$ cat config.mk
export PLATFORM = ihp-sg13g2
export DESIGN_NAME = motor_cmd_filter
export DESIGN_NICKNAME = d
export VERILOG_FILES = /design/src/rtl/motor_ctrl_pkg.sv /design/src/rtl/sample_averager.sv /design/src/rtl/motor_cmd_filter.sv
export SDC_FILE = /design/constraint.sdc
export NUM_CORES = 1
export LEC_CHECK = 0
export BUFFER_PORTS_ARGS = -buffer_cell sg13g2_buf_2
export CAP_MARGIN = 5
export CORE_UTILIZATION = 50
export DETAILED_ROUTE_END_ITERATION = 10
export HOLD_SLACK_MARGIN = 0.15
export PLACE_DENSITY_LB_ADDON = 0.08
export SLEW_MARGIN = 10
export SYNTH_ARGS = -nofsm -noshare
export SYNTH_HDL_FRONTEND = slang
export SYNTH_HIERARCHICAL = 1
export SYNTH_SLANG_ARGS = --single-unit
export TNS_END_PERCENT = 1
$ cat constraint.sdc
create_clock -name CLOCK_50 -period 3.8 [get_ports CLOCK_50]
set_input_delay 0.38 -clock CLOCK_50 [delete_from_list [all_inputs] [get_ports CLOCK_50]]
set_output_delay 0.38 -clock CLOCK_50 [all_outputs]
set_load 0.01 [all_outputs]
$ cat src/rtl/motor_ctrl_pkg.sv
// motor_ctrl_pkg -- shared widths and state encoding for the motor command path.
//   SAMPLE_W     : accelerometer sample width (signed)
//   CMD_W        : duty command width, shared with the PWM stage
//   CMD_MAX      : largest duty command
//   filt_state_t : command filter states {PRIME, RUN, BRAKE}
package motor_ctrl_pkg;

    localparam int SAMPLE_W = 12;
    localparam int CMD_W    = 10;
    localparam logic [CMD_W-1:0] CMD_MAX = 10'd1023;

    typedef enum logic [1:0] {
        PRIME = 2'd0,
        RUN   = 2'd1,
        BRAKE = 2'd2
    } filt_state_t;

endpackage

$ cat src/rtl/sample_averager.sv
// sample_averager -- power-of-two moving-window sum of signed samples.
// Ports:
//   clk, rst_n    : clock, asynchronous active-low reset
//   sample        : signed sample, accepted when sample_valid is high
//   sample_valid  : one-cycle accept strobe (may be high every clock)
//   sum           : signed running sum of the last 2^AVG_LOG2 samples
//   primed        : sticky, set once 2^AVG_LOG2 samples have been accepted
module sample_averager
    import motor_ctrl_pkg::*;
#(
    parameter int AVG_LOG2 = 3
) (
    input  logic                               clk,
    input  logic                               rst_n,
    input  logic [SAMPLE_W-1:0]                sample,
    input  logic                               sample_valid,
    output logic signed [SAMPLE_W+AVG_LOG2-1:0] sum,
    output logic                               primed
);

    localparam int WIN   = 1 << AVG_LOG2;
    localparam int SUM_W = SAMPLE_W + AVG_LOG2;

    logic [WIN-1:0][SAMPLE_W-1:0] ring;
    logic [AVG_LOG2-1:0]          wr_ptr;
    logic [AVG_LOG2:0]            fill;
    logic signed [SUM_W-1:0]      sum_next;

    // Add the newcomer and drop the entry it overwrites (the oldest).
    assign sum_next = sum + SUM_W'($signed(sample)) - SUM_W'($signed(ring[wr_ptr]));

    always_ff @(posedge clk or negedge rst_n) begin
        if (!rst_n) begin
            ring   <= '0;
            wr_ptr <= '0;
            fill   <= '0;
            sum    <= '0;
            primed <= 1'b0;
        end else if (sample_valid) begin
            ring[wr_ptr] <= sample;
            wr_ptr       <= wr_ptr + 1'b1;   // window is a power of two: natural wrap
            sum          <= sum_next;
            if (!primed) begin
                fill <= fill + 1'b1;
                if (fill == (AVG_LOG2+1)'(WIN - 1))
                    primed <= 1'b1;
            end
        end
    end

endmodule

$ cat src/rtl/motor_cmd_filter.sv
// motor_cmd_filter -- turns raw accelerometer samples into the PWM duty command.
// Average over 2^AVG_LOG2 samples, deadband, clamp to 0..CMD_MAX, optional
// ramp limit on increases, brake forces zero.
// Build option: define MOTOR_RAMP_LIMIT_EN to rate-limit increases to
// RAMP_STEP per RAMP_DIV clocks; otherwise the command follows the target.
// Ports:
//   CLOCK_50, RESET_n : 50 MHz clock, asynchronous active-low reset
//   SAMPLE            : signed accelerometer sample
//   SAMPLE_VALID      : one-cycle strobe for SAMPLE
//   BRAKE             : level, forces the command to zero
//   PWMinput          : duty command to the PWM stage
//   CMD_VALID         : high in RUN (window primed, not braking)
module motor_cmd_filter
    import motor_ctrl_pkg::*;
#(
    parameter int AVG_LOG2  = 3,
    parameter int DEADBAND  = 40,
    parameter int RAMP_DIV  = 50000,
    parameter int RAMP_STEP = 8
) (
    input  logic                CLOCK_50,
    input  logic                RESET_n,
    input  logic [SAMPLE_W-1:0] SAMPLE,
    input  logic                SAMPLE_VALID,
    input  logic                BRAKE,
    output logic [CMD_W-1:0]    PWMinput,
    output logic                CMD_VALID
);

    localparam int SUM_W = SAMPLE_W + AVG_LOG2;
    localparam logic signed [SUM_W-1:0] DB    = SUM_W'(DEADBAND);
    localparam logic signed [SUM_W-1:0] MAX_S = SUM_W'(CMD_MAX);

    logic signed [SUM_W-1:0] sum, avg, excess;
    logic                    primed;
    logic [CMD_W-1:0]        target, target_next, up_val, pwm_d;
    filt_state_t             state_q, state_d;

    sample_averager #(.AVG_LOG2(AVG_LOG2)) u_avg (
        .clk          (CLOCK_50),
        .rst_n        (RESET_n),
        .sample       (SAMPLE),
        .sample_valid (SAMPLE_VALID),
        .sum          (sum),
        .primed       (primed)
    );

    // Arithmetic shift: truncates toward -inf, so small negatives stay negative.
    assign avg    = sum >>> AVG_LOG2;
    assign excess = avg - DB;

    always_comb begin
        target_next = '0;
        if (avg > DB)
            target_next = (excess > MAX_S) ? CMD_MAX : excess[CMD_W-1:0];
    end

`ifdef MOTOR_RAMP_LIMIT_EN
    localparam int RC_W = (RAMP_DIV > 1) ? $clog2(RAMP_DIV) : 1;

    logic [RC_W-1:0]  ramp_cnt;
    logic             ramp_tick;
    logic [CMD_W-1:0] room, step;

    assign ramp_tick = (ramp_cnt == RC_W'(RAMP_DIV - 1));

    // Free-running divider, independent of state.
    always_ff @(posedge CLOCK_50 or negedge RESET_n) begin
        if (!RESET_n)       ramp_cnt <= '0;
        else if (ramp_tick) ramp_cnt <= '0;
        else                ramp_cnt <= ramp_cnt + 1'b1;
    end

    // Only consulted when target >= PWMinput, so room never underflows.
    always_comb begin
        room   = target - PWMinput;
        step   = (room > CMD_W'(RAMP_STEP)) ? CMD_W'(RAMP_STEP) : room;
        up_val = ramp_tick ? PWMinput + step : PWMinput;
    end
`else
    logic unused_ramp_cfg;
    assign unused_ramp_cfg = ^{RAMP_DIV, RAMP_STEP};
    assign up_val = target;
`endif

    always_comb begin
        state_d = state_q;
        pwm_d   = PWMinput;
        unique case (state_q)
            PRIME: begin
                pwm_d = '0;
                if (primed) state_d = BRAKE ? motor_ctrl_pkg::BRAKE : RUN;
            end
            RUN: begin
                if (BRAKE) begin
                    state_d = motor_ctrl_pkg::BRAKE;
                    pwm_d   = '0;
                end else if (target < PWMinput) begin
                    pwm_d = target;        // decreases are never rate-limited
                end else begin
                    pwm_d = up_val;
                end
            end
            motor_ctrl_pkg::BRAKE: begin
                pwm_d = '0;                // released brake ramps up from zero
                if (!BRAKE) state_d = RUN;
            end
            default: begin
                state_d = PRIME;
                pwm_d   = '0;
            end
        endcase
    end

    always_ff @(posedge CLOCK_50 or negedge RESET_n) begin
        if (!RESET_n) begin
            state_q   <= PRIME;
            target    <= '0;
            PWMinput  <= '0;
            CMD_VALID <= 1'b0;
        end else begin
            state_q   <= state_d;
            target    <= target_next;
            PWMinput  <= pwm_d;
            CMD_VALID <= (state_d == RUN);
        end
    end

endmodule

$ cat ihp-sg13g2_excerpts/config.mk
# Some lines of ihp-sg13g2/config.mk
# A value set with ?= is a default, which the design's own settings replace.
export DONT_USE_CELLS += \
sg13g2_lgcp_1 \
sg13g2_sighold \
sg13g2_slgcp_1 \
sg13g2_dfrbp_2
export IO_PLACER_V ?= Metal2
export IO_PLACER_H ?= Metal3
export CORE_MARGIN ?= 17.5
export PLACE_DENSITY ?= 0.65
export MIN_ROUTING_LAYER    ?= Metal2
export MAX_ROUTING_LAYER    ?= Metal5
$ cat ihp-sg13g2_excerpts/tech.lef
# Some lines of ihp-sg13g2/lef/sg13g2_tech.lef
LAYER Metal1
  TYPE ROUTING ;
  DIRECTION HORIZONTAL ;
  PITCH 0.42 ;
  WIDTH 0.16 ;
END Metal1
LAYER Metal2
  TYPE ROUTING ;
  DIRECTION VERTICAL ;
  PITCH 0.48 ;
  WIDTH 0.20 ;
END Metal2
LAYER Metal3
  TYPE ROUTING ;
  DIRECTION HORIZONTAL ;
  PITCH 0.42 ;
  WIDTH 0.20 ;
END Metal3
LAYER Metal4
  TYPE ROUTING ;
  DIRECTION VERTICAL ;
  PITCH 0.48 ;
  WIDTH 0.20 ;
END Metal4
LAYER Metal5
  TYPE ROUTING ;
  DIRECTION HORIZONTAL ;
  PITCH 0.42 ;
  WIDTH 0.20 ;
END Metal5
# Some lines of ihp-sg13g2/lef/sg13g2_stdcell.lef
SITE CoreSite
  CLASS CORE ;
  SIZE 0.48 BY 3.78 ;
END CoreSite
$ cat ihp-sg13g2_excerpts/setRC.tcl
# Some lines of ihp-sg13g2/setRC.tcl
# Resistance in kohm and capacitance in pF, per um of wire. Final timing uses extracted values instead.
set_layer_rc -layer Metal2 -resistance 2.53519E-03 -capacitance 1.69121E-04
set_layer_rc -layer Metal3 -resistance 1.54329E-03 -capacitance 1.82832E-04
set_layer_rc -layer Metal4 -resistance 6.31424E-04 -capacitance 1.66454E-04
set_layer_rc -layer Metal5 -resistance 6.84051E-04 -capacitance 8.57431E-05
set_wire_rc -signal -resistance 2.07259E-03 -capacitance 1.73072E-04
set_wire_rc -clock -resistance 2.48603E-03 -capacitance 1.44812E-04
$ cat ihp-sg13g2_excerpts/cells.lib
/* Parts of the Liberty data used for synthesis and timing (excerpt, values as in the source).
   Cells: for some kinds of gate, the type with the most total area after synthesis (run 1). Some
   cells of the worst setup path after synthesis (run 1) are included. Delay tables are given for
   some arcs of that path, cut to the rows and columns near its slews and loads. Where several
   tables fit an arc's edges, the slowest sets its delay; tables that set no delay on this path are
   left out. Other cells, attributes and tables are omitted. */
/* ihp-sg13g2/lib/sg13g2_stdcell_typ_1p20V_25C.lib */
library (sg13g2_stdcell_typ_1p20V_25C) {
  delay_model : table_lookup;
  capacitive_load_unit (1,pf);
  leakage_power_unit : "1pW";
  time_unit : "1ns";
  voltage_unit : "1V";
  input_threshold_pct_fall : 50;
  input_threshold_pct_rise : 50;
  nom_temperature : 25;
  nom_voltage : 1.2;
  output_threshold_pct_fall : 50;
  output_threshold_pct_rise : 50;
  slew_lower_threshold_pct_fall : 20;
  slew_lower_threshold_pct_rise : 20;
  slew_upper_threshold_pct_fall : 80;
  slew_upper_threshold_pct_rise : 80;
  operating_conditions (sg13g2_stdcell_typ_1p20V_25C) {
    process : 1;
    temperature : 25;
    voltage : 1.2;
  }
  lu_table_template (TIMING_DELAY_7x7ds1) {
    variable_1 : input_net_transition;
    variable_2 : total_output_net_capacitance;
  }
  cell (sg13g2_a221oi_1) {
    area : 14.5152;
    pin (Y) {
      direction : "output";
      function : "!((A1*A2)+(B1*B2)+C1)";
      timing () {
        related_pin : "B1";
        timing_sense : negative_unate;
        timing_type : combinational;
        when : "(A1 * !A2 * B2 * !C1)";
        cell_rise (TIMING_DELAY_7x7ds1) {
          index_1 ("0.0186, 0.0966, 0.174");
          index_2 ("0.001, 0.0234, 0.039");
          values ( \
            "0.0954356, 0.296232, 0.433787", \
            "0.122105, 0.32595, 0.464102", \
            "0.141586, 0.351917, 0.490416" \
          );
        }
      }
    }
    pin (A1) {
      direction : "input";
      capacitance : 0.00296655;
      rise_capacitance : 0.00294125;
      fall_capacitance : 0.00299185;
    }
    pin (A2) {
      direction : "input";
      capacitance : 0.00300247;
      rise_capacitance : 0.00305076;
      fall_capacitance : 0.00295419;
    }
    pin (B1) {
      direction : "input";
      capacitance : 0.00292453;
      rise_capacitance : 0.00291621;
      fall_capacitance : 0.00293285;
    }
    pin (B2) {
      direction : "input";
      capacitance : 0.00302059;
      rise_capacitance : 0.00308525;
      fall_capacitance : 0.00295594;
    }
    pin (C1) {
      direction : "input";
      capacitance : 0.0028559;
      rise_capacitance : 0.00293337;
      fall_capacitance : 0.00277843;
    }
  }
  cell (sg13g2_dfrbpq_1) {
    area : 48.9888;
    cell_leakage_power : 510.516;
    pin (Q) {
      direction : "output";
      function : "IQ";
      timing () {
        related_pin : "CLK";
        timing_sense : non_unate;
        timing_type : rising_edge;
        cell_rise (TIMING_DELAY_7x7ds1) {
          index_1 ("0.0186, 0.0966, 0.174");
          index_2 ("0.001, 0.0234, 0.039");
          values ( \
            "0.156312, 0.221556, 0.264872", \
            "0.193883, 0.259702, 0.303134", \
            "0.219552, 0.28525, 0.328671" \
          );
        }
      }
    }
    pin (CLK) {
      direction : "input";
      capacitance : 0.00276968;
      rise_capacitance : 0.00296935;
      fall_capacitance : 0.00253673;
    }
    pin (D) {
      direction : "input";
      capacitance : 0.00141962;
      rise_capacitance : 0.00140953;
      fall_capacitance : 0.00142972;
    }
    pin (RESET_B) {
      direction : "input";
      capacitance : 0.00508666;
      rise_capacitance : 0.00509659;
      fall_capacitance : 0.00507838;
    }
    ff (IQ,IQN) {
      clear : "RESET_B'";
      clocked_on : "CLK";
      next_state : "D";
    }
  }
  cell (sg13g2_mux2_1) {
    area : 18.144;
    cell_leakage_power : 246.339;
    pin (X) {
      direction : "output";
      function : "(!S*A0)+(S*A1)";
      timing () {
        related_pin : "A1";
        timing_sense : positive_unate;
        timing_type : combinational;
        cell_fall (TIMING_DELAY_7x7ds1) {
          index_1 ("0.0186, 0.0966, 0.174");
          index_2 ("0.001, 0.0234");
          values ( \
            "0.0969935, 0.171768", \
            "0.128675, 0.204437", \
            "0.152699, 0.230586" \
          );
        }
      }
    }
    pin (A0) {
      direction : "input";
      capacitance : 0.00278055;
      rise_capacitance : 0.00282301;
      fall_capacitance : 0.00273808;
    }
    pin (A1) {
      direction : "input";
      capacitance : 0.00288461;
      rise_capacitance : 0.0029269;
      fall_capacitance : 0.00284232;
    }
    pin (S) {
      direction : "input";
      capacitance : 0.00505031;
      rise_capacitance : 0.00509659;
      fall_capacitance : 0.00500403;
    }
  }
  cell (sg13g2_o21ai_1) {
    area : 9.072;
    pin (Y) {
      direction : "output";
      function : "!((A1+A2)*B1)";
      timing () {
        related_pin : "A1";
        timing_sense : negative_unate;
        timing_type : combinational;
        cell_fall (TIMING_DELAY_7x7ds1) {
          index_1 ("0.0186, 0.0966");
          index_2 ("0.001, 0.0234");
          values ( \
            "0.0463427, 0.141384", \
            "0.0732122, 0.176555" \
          );
        }
      }
    }
    pin (A1) {
      direction : "input";
      capacitance : 0.00337155;
      rise_capacitance : 0.00346418;
      fall_capacitance : 0.00327892;
    }
    pin (A2) {
      direction : "input";
      capacitance : 0.0033406;
      rise_capacitance : 0.00352754;
      fall_capacitance : 0.00315366;
    }
    pin (B1) {
      direction : "input";
      capacitance : 0.00320963;
      rise_capacitance : 0.00329962;
      fall_capacitance : 0.00311964;
    }
  }
  cell (sg13g2_xnor2_1) {
    area : 14.5152;
    cell_leakage_power : 194.767;
    pin (Y) {
      direction : "output";
      function : "!(A^B)";
    }
    pin (A) {
      direction : "input";
      capacitance : 0.00562179;
      rise_capacitance : 0.00565498;
      fall_capacitance : 0.0055886;
    }
    pin (B) {
      direction : "input";
      capacitance : 0.00508831;
      rise_capacitance : 0.00510961;
      fall_capacitance : 0.00506701;
    }
  }
}
Yosys cells after proc, flatten, opt, wreduce, memory -nomap -nowiden --
Index checks and enable logic that the tools add are counted.
Word-level totals: logic and storage cells 49, flip-flop bits (word level) 142, output and inout port bits 11, input port bits 16
Operators by class: reduce and logical (&&, ||, !) cells 3, mux-type cells 16, equal/unequal tests 4, $lt $le $gt $ge 4, bitwise logic cells 1, add/sub/neg operators 5
Operators with widths (number):
- bitwise mux 96 bit | 1
- 2-to-1 mux 10 bit | 4
- binary-select mux 12 bit (select 3 bit) | 1
- demux 12 bit (select 3 bit) | 1
- 2-to-1 mux 12 bit | 2
- adder 15 x 12 -> 15 bit | 1
- subtractor 15 x 12 -> 15 bit | 1
- greater-than comparator 13 x 11 -> 1 bit, second input constant | 1
- subtractor 12 x 7 -> 13 bit, second input constant | 1
- greater-than comparator 12 x 7 -> 1 bit, second input constant | 1
- 2-to-1 mux 2 bit | 4
- case mux 2 bit (3 select lines) | 1
- adder 4 x 1 -> 4 bit, second input constant | 1
- == test 2 x 1 -> 1 bit, second input constant | 2
- == test 4 x 3 -> 1 bit, second input constant | 1
- < comparator 3 x 4 -> 1 bit, second input constant | 1
- adder 3 x 1 -> 3 bit, second input constant | 1
- greater-or-equal comparator 3 x 1 -> 1 bit, second input constant | 1
- == test 2 bit, second input constant | 1
- logical NOT 2 bit | 1
- 2-to-1 mux 1 bit | 2
- AND reduction 2 bit | 1
- logical AND 1 bit | 1
- NOT 1 bit | 1

Depth between registers and ports, before layout --
Gate-level depths: netlist (run 1).
depth in word-level cells 5, gate-level depth with buffers 20

Hierarchy --
The synthesis (run 1) kept the hierarchy.
Modules (own cells, without submodules):
- sample_averager | instances 1, area an instance 11876.8 um^2, sequential area each 5829.7 um^2, cells an instance 596
- motor_cmd_filter | instances 1, area an instance 1582.2 um^2, sequential area each 1077.8 um^2, cells an instance 76

Worst setup path after synthesis (run 1) --
Ideal clock, no wire load.
kind register to register, from register u_avg.wr_ptr[2], to register u_avg.sum[14], path slack 1.252 ns, buffers on the path 3, data required time 3.676 ns, arrival time 2.424 ns, period minus slack after synthesis 2.548 ns, stages on the path, launching flop included 18, cell sequence dfrbpq_1 > buf_8 > mux2_1 > mux2_1 > a221oi_1 > xnor2_1 > a22oi_1 > a221oi_1 > a21oi_2 > a221oi_1 > buf_2 > o21ai_1 > a22oi_1 > buf_4 > nand3_1 > nand4_1 > mux2_1 > xor2_1
On the way: longest elaborated chain between the ends 3
RTL lines:
- start, declared | RTL line sample_averager.sv:25 | logic [AVG_LOG2-1:0] wr_ptr;
- start signal, assigned | RTL line sample_averager.sv:41 | wr_ptr <= wr_ptr + 1'b1;
- binary-select mux 12 bit (select 3 bit) | RTL line sample_averager.sv:30 | assign sum_next = sum + SUM_W'($signed(sample)) - SUM_W'($signed(ring[wr_ptr]));
- 2-to-1 mux 12 bit (implied by the code) | RTL line sample_averager.sv:30
- subtractor 15 x 12 -> 15 bit | RTL line sample_averager.sv:30
- end signal, assigned | RTL line sample_averager.sv:42 | sum <= sum_next;
- end, declared | RTL line sample_averager.sv:17 | output logic signed [SAMPLE_W+AVG_LOG2-1:0] sum,
No other way between the ends. The select of a mux whose other input is x is not followed. A chain may end at the register's enable or synchronous reset.

Worst setup path in the final report (run 1) --
from register u_avg.wr_ptr[0], to register u_avg.sum[11]
Same word-level chain as after synthesis.

The excerpt's cells in the synthesized netlist (run 1) --
Cells by type:
- dfrbpq_1 | number 141, area 6907.4 um^2
- mux2_1 | number 117, area 2122.8 um^2
- xnor2_1 | number 41, area 595.1 um^2
- o21ai_1 | number 40, area 362.9 um^2
- a221oi_1 | number 7, area 101.6 um^2
- other types (27) | number 326, area 3369.0 um^2
- all cells | number 672, area 13458.9 um^2

Slew, load and delay along the worst setup path after synthesis (run 1) --
Ideal clock, no wire load.
Start of the path: kind register to register, clock arrival at the launching flip-flop 0.0000 ns
Arcs:
- dfrbpq_1 | pins CLK -> Q, edge in and out rise -> rise, input transition 0.0000 ns, load capacitance 0.0087 pF, arc delay 0.1698 ns
- buf_8 | pins A -> X, edge in and out rise -> rise, input transition 0.0467 ns, load capacitance 0.0319 pF, arc delay 0.0817 ns
- mux2_1 | pins S -> X, edge in and out rise -> fall, input transition 0.0305 ns, load capacitance 0.0028 pF, arc delay 0.1491 ns
- mux2_1 | pins A1 -> X, edge in and out fall -> fall, input transition 0.0350 ns, load capacitance 0.0059 pF, arc delay 0.1202 ns
- a221oi_1 | pins B1 -> Y, edge in and out fall -> rise, input transition 0.0438 ns, load capacitance 0.0171 pF, arc delay 0.2495 ns
- xnor2_1 | pins A -> Y, edge in and out rise -> rise, input transition 0.2802 ns, load capacitance 0.0031 pF, arc delay 0.1527 ns
- a22oi_1 | pins A1 -> Y, edge in and out rise -> fall, input transition 0.0848 ns, load capacitance 0.0146 pF, arc delay 0.1343 ns
- a221oi_1 | pins A2 -> Y, edge in and out fall -> rise, input transition 0.1146 ns, load capacitance 0.0093 pF, arc delay 0.2281 ns
- a21oi_2 | pins A2 -> Y, edge in and out rise -> fall, input transition 0.1854 ns, load capacitance 0.0204 pF, arc delay 0.1406 ns
- a221oi_1 | pins B2 -> Y, edge in and out fall -> rise, input transition 0.1025 ns, load capacitance 0.0027 pF, arc delay 0.1529 ns
- buf_2 | pins A -> X, edge in and out rise -> rise, input transition 0.1070 ns, load capacitance 0.0164 pF, arc delay 0.1208 ns
- o21ai_1 | pins A1 -> Y, edge in and out rise -> fall, input transition 0.0480 ns, load capacitance 0.0029 pF, arc delay 0.0648 ns
- a22oi_1 | pins B1 -> Y, edge in and out fall -> rise, input transition 0.0404 ns, load capacitance 0.0039 pF, arc delay 0.0826 ns
- buf_4 | pins A -> X, edge in and out rise -> rise, input transition 0.0754 ns, load capacitance 0.0328 pF, arc delay 0.1275 ns
- nand3_1 | pins A -> Y, edge in and out rise -> fall, input transition 0.0512 ns, load capacitance 0.0029 pF, arc delay 0.0664 ns
- nand4_1 | pins D -> Y, edge in and out fall -> rise, input transition 0.0817 ns, load capacitance 0.0153 pF, arc delay 0.1086 ns
- mux2_1 | pins S -> X, edge in and out rise -> fall, input transition 0.0945 ns, load capacitance 0.0050 pF, arc delay 0.1830 ns
- xor2_1 | pins B -> X, edge in and out fall -> fall, input transition 0.0414 ns, load capacitance 0.0014 pF, arc delay 0.0913 ns
At the end point: arrival time 2.4238 ns, data required time 3.6759 ns, path slack 1.2521 ns

==> results of run 1 <==
[worst max-delay path: cells and delay by family, from the launching register on]
| family | cells | cell delay [ps] |
|---|---|---|
| AO/OA/AOI/OAI | 7 | 1630 |
| multiplexers | 1 | 140 |
| AND/OR/NAND/NOR | 5 | 570 |
| flip-flops | 1 | 260 |
| XOR/XNOR | 1 | 170 |
| buffers and inverters | 2 | 390 |
[what timing repair did]
item,in CTS,in global routing
hold buffers,1,0
setup endpoints to repair,0,0
resized for setup,0,0
endpoints found under the hold margin,1,0
[flip-flops by register name, indices dropped and copies added (netlist names)]
name / count
u_avg/ring: 96
u_avg/fill: 4
u_avg/primed: 1
state_q: 1
u_avg/sum: 15
target: 10
PWMinput: 10
u_avg/wr_ptr: 3
CMD_VALID: 1
[cells in the mapped netlist]
library cell,number,area (um2)
and2_1,23,209
xor2_1,16,232
a21oi_2,1,14.5
a22oi_1,8,86.8
nor3_2,1,16.3
dfrbpq_1,141,6910
or2_1,5,45.4
nand3b_1,1,12.7
mux4_1,16,610
buf_1,42,305
mux2_1,117,2120
nor4_1,3,32.7
a221oi_1,7,102
nand3_1,12,109
and4_1,1,14.5
nor3_1,8,72.6
nand4_1,9,98.0
buf_2,4,36.3
or3_1,3,38.1
xnor2_1,41,595
or4_1,3,43.5
nand2b_1,13,118
a21oi_1,31,281
o21ai_1,40,363
and3_1,1,12.7
nor2_1,37,269
a21o_1,11,140
buf_4,4,58.1
buf_8,1,23.6
inv_1,22,120
nor2b_1,5,45.4
nand2_1,45,327
[cell type report]
type / instances / area, um2
repair buffers: 96 / 753
fillers: 1356 / 11200
multi-input cells: 458 / 6010
flip-flops and latches: 141 / 6910
clock inverters: 13 / 70.8
inverters: 22 / 120
clock buffers: 49 / 1500
[logic make-up after synthesis]
kind of cell	Yosys count	share of synthesized area, %
AND/OR/NAND/NOR	170	10.9
AO/OA/AOI/OAI	98	7.33
multiplexers	133	20.3
flip-flops	141	51.3
XOR/XNOR	57	6.15
buffers and inverters	73	4.03
[path summary, 6_finish.rpt]
| check | from | endpoint | slack [ps] | depth (start not counted) |
|---|---|---|---|---|
| max | u_avg/wr_ptr[0] | u_avg/sum[11] | 540 | 16 |
| min in group CLOCK_50 | target[6] | PWMinput[6] | 250 | 1 |
| max reg2reg | u_avg/wr_ptr[0] | u_avg/sum[11] | 540 | 16 |
| min reg2reg | target[6] | PWMinput[6] | 250 | 1 |
| max in group asynchronous | RESET_n | u_avg/ring[89] | 2480 | 5 |
| min | RESET_n | u_avg/ring[85] | 250 | 1 |
[per-stage QoR]
stage / hold slack [ps] / area [um2] / std cells / util (%)
2_1_floorplan: 244 / 13500 / 672 / -
3_3_place_gp: 249 / 13800 / 716 / 51.8
3_5_place_dp: 250 / 13800 / 716 / 51.8
4_1_cts: 227 / 15400 / 779 / 57.8
5_1_grt: 243 / 15400 / 779 / 57.8
6_report: 248 / 15400 / 779 / 57.8
[layer usage]
| metal | routed length [um] | global-route usage, % | up-vias |
|---|---|---|---|
| Metal1 | - | - | 2669 |
| Metal2 | 12400 | 20.1 | 2416 |
| Metal3 | 10200 | 12.8 | 118 |
| Metal4 | 635 | 0.369 | 2 |
| Metal5 | 0 | 0 | - |
==> results.yml, run 1 <==
status:
  status: "finished, violations left"
  violations: "max-fanout violations"
floorplan:
  pin_count: 27
  die-width_um: 199
  row_count: 43
  dieHeight_um: 199
  core_um2: 26600
  dieArea_um2: 39600
  initial_utilization_pct: 50.6
  nWellTaps: 0
timing:
  rsz0062_at_grt: "no"
  hold_viol: 0
  setup_ws_ps: 540
  drv_fanout: 1
  slew_headroom_pct: 72.3
  fmax_mhz: 307
  tightest_slew_ps: 694
  finalSetupTns_ps: 0
  slew_viol_final: 0
  finalCriticalPeriod_ps: 3260
  finalCritPeriodShare_pct: 85.8
  fin_skew_ps: 12.2
  setup_viol: 0
global_routing:
  grt_remaining_overflow: 0
  track_usage_pct: 8.11
  grt_max_degree: 17
  grt_pass1_wl_mm: 36.8
  grt_antenna_before_repair: 0
  grt_pass1_vias: 5442
synthesis:
  ys_types: 32
  syn-num-nets: 688
  yosys_register_bits: 141
  yosys_warnings: 4
  yosysSeqAreaShare_pct: 51.3
  syn_inst: 672
  syn_area_um2: 13500
  synth.avg_cell_area_um2: 20.0
routing:
  drc_errors: 0
  firstDrtPassIters: 4
  post_drt_wl_per_cell_um: 29.8
  drt_first_iter_violations: 275
  drtAntennaViolNets: 0
  via_count: 5205
  wl_mm: 23.2
  vias_per_cell: 6.68
setup_path:
  slowest_stage: "a221oi_1"
  cpMostUsedCell: "a221oi_1"
  path_cells: "buf_1 > nor2b_1 > mux2_1 > a221oi_1 > xnor2_1 > a22oi_1 > a221oi_1 > a21oi_2 > a221oi_1 > o21ai_1 > a22oi_1 > buf_1 > nand2b_1 > nand4_1 > or4_1 > nand3_1"
  cp.required_ps: 4050
  worstSetupStartpointType: "register"
  critical_path_class: "reg2reg"
  crit_fanout: 7
  critPathCaptureType: "register"
  critPathMaxStageDelay_ps: 340
  arrival_ps: 3510
final_layout:
  final_common_cell: "dfrbpq_1"
  drive_above_1_share_pct: 9.88
  antennaDiodeCount: 0
  final_cell_mix: "dfrbpq_1, mux2_1, buf_1"
  syn2layout_area_growth_pct: 14.2
  fin_nets: 784
job:
  drv_cap: 0
cts:
  cts_tree: "done"
  cts_sinks: 141
  path_clk_slew_ps: 30
  clk_path_buf_depth: 3
  cts_buffers: 49
  insertion_delay_ps: 370
  cts_setup_buffers: 0
  cts-htree-levels: 5
  ctsRootBufferMaster: "buf_8"
place:
  place_ws_ps: 574
  io_buffers: 26
  gp_congestion: 0.456
  dp_hpwl_mm: 16.8
worst_hold_path:
  min_path_type: "in2async"
Power of run 1 is not shown: default switching activity piles up to over one toggle a cycle in this logic, so the estimate is an artifact.
==> inputs of run 2 (changes only) <==
--- a/config.mk
+++ b/config.mk
@@ -10,7 +10,7 @@
 export CORE_UTILIZATION = 50
 export DETAILED_ROUTE_END_ITERATION = 10
 export HOLD_SLACK_MARGIN = 0.15
-export PLACE_DENSITY_LB_ADDON = 0.08
+export PLACE_DENSITY = 0.75
 export SLEW_MARGIN = 10
 export SYNTH_ARGS = -nofsm -noshare
 export SYNTH_HDL_FRONTEND = slang
==> run 2 against run 1 <==
The flow still finishes with violations (max-fanout violations). Register-to-register slack got worse by 190 ps. Clock skew fell by 5.8 ps. Sequential share of layout area rose by 0.080 points. Via count rose by 1.3%. Setup slack got worse by 190 ps. Utilization fell by 0.10 points. Critical endpoint unchanged. Largest cell class unchanged.
==> results.yml, run 2 (synthesis gave the netlist of run 1 again) <==
cts:
  ctsRootBufferMaster: "buf_8"
  cts_setup_buffers: 0
  clk_path_buf_depth: 3
  insertion_delay_ps: 370
  cts_tree: "done"
  path_clk_slew_ps: 30
  cts_buffers: 49
  cts-htree-levels: 5
  cts_sinks: 141
timing:
  finalSetupTns_ps: 0
  fmax_mhz: 290
  hold_viol: 0
  hold_ws_ps: 242
  drv_fanout: 1
  slew_viol_final: 0
  rsz0062_at_grt: "no"
  finalCriticalPeriod_ps: 3450
  tightest_slew_ps: 568
  setup_viol: 0
  slew_headroom_pct: 77.3
  finalCritPeriodShare_pct: 90.8
  fin_skew_ps: 6.44
global_routing:
  grt_pass1_wl_mm: 37.0
  grt_remaining_overflow: 0
  grt_pass1_vias: 5477
  grt_max_degree: 17
  track_usage_pct: 8.06
  grt_antenna_before_repair: 0
setup_path:
  r2r_start: "u_avg/wr_ptr[0]"
  reg2reg_slack_ps: 350
  r2r_cells: 16
  arrival_ps: 3700
  cp-startpoint: "u_avg/wr_ptr[0]"
  critical_path_class: "reg2reg"
  crit_fanout: 8
  worstSetupStartpointType: "register"
  rr_endpoint: "u_avg/sum[11]"
  endpoint: "u_avg/sum[11]"
  cp.required_ps: 4050
  critPathCaptureType: "register"
final_layout:
  final_cell_mix: "dfrbpq_1, mux2_1, buf_1"
  fin_nets: 780
  num-fill-cells: 1296
  largest_reg_flops: 96
  largest_registers: "u_avg/ring (96), u_avg/sum (15)"
  fin_area_um2: 15300
  antennaDiodeCount: 0
  final_common_cell: "dfrbpq_1"
  drive_above_1_share_pct: 10.1
  regMostFlops: "u_avg/ring"
  syn2layout_area_growth_pct: 14.0
routing:
  vias_per_cell: 6.81
  drtAntennaViolNets: 0
  post_drt_wl_per_cell_um: 30.0
  drt_first_iter_violations: 381
  drc_errors: 0
  wl_mm: 23.3
  firstDrtPassIters: 4
  via_count: 5275
place:
  io_buffers: 26
  gp_congestion: 0.450
  dp_hpwl_mm: 16.9
  place_area_um2: 13700
status:
  status: "finished, violations left"
  violations: "max-fanout violations"
floorplan:
  core_um2: 26600
  nWellTaps: 0
  dieArea_um2: 39600
  die-width_um: 199
  dieHeight_um: 199
  initial_utilization_pct: 50.6
  row_count: 43
  pin_count: 27
job:
  drv_cap: 0
worst_hold_path:
  min_path_type: "in2reg"
-- run 2: cell count changes in the layout (fill, tap and decap cells not counted) --
cell   delta
buf_2     +1
buf_1     -5
-- run 2: worst min-delay path by stage --
stage | slack [ps] | to | depth (start not counted) | from
6_report | 240 | u_avg/primed | 3 | SAMPLE_VALID
2_1_floorplan | 240 | PWMinput[0] | 1 | target[0]
5_1_grt | 230 | u_avg/primed | 3 | SAMPLE_VALID
4_1_cts | 220 | u_avg/primed | 3 | SAMPLE_VALID
3_3_place_gp | 250 | PWMinput[5] | 1 | target[5]
3_5_place_dp | 250 | PWMinput[4] | 1 | target[4]
-- run 2: metal layers --
metal	track usage, %	routed length [um]
Metal2	20.4	12500
Metal3	12.2	9910
Metal4	0.515	813
Metal5	0	0
-- run 2: area by class of cell --
class / instances / area (um2) / area share [%]
clock inverter: 13 / 70.8 / 0.461
inverter: 22 / 120 / 0.781
timing repair buffer: 92 / 726 / 4.73
sequential: 141 / 6910 / 45.0
multi-input combinational: 458 / 6010 / 39.2
clock buffer: 49 / 1500 / 9.81
-- run 2: worst max-delay path: stages, from the launching register on --
cell,delay (ps)
dfrbpq_1,290
buf_2,250
nor2b_1,90
mux2_1,180
a221oi_1,360
a21o_1,210
o21ai_1,140
a221oi_1,260
a21oi_2,170
a221oi_1,360
o21ai_1,140
a22oi_1,160
buf_1,200
nand2b_1,110
nand4_1,140
or4_1,210
nand3_1,40
-- run 2: what timing repair did --
action                                 CTS  global route
gates resized for setup                  0             0
endpoints found under the hold margin    1             0
hold buffers                             1             0
-- run 2: stage by stage --
step | util, % | cells | worst slack [ps]
after floorplan | - | 672 | 1250
after global placement | 51.7 | 712 | 609
after detailed placement | 51.7 | 712 | 462
after CTS | 57.6 | 775 | 409
after global routing | 57.6 | 775 | 96.5
final | 57.6 | 775 | 350
Power of run 2 is left out for the same reason.
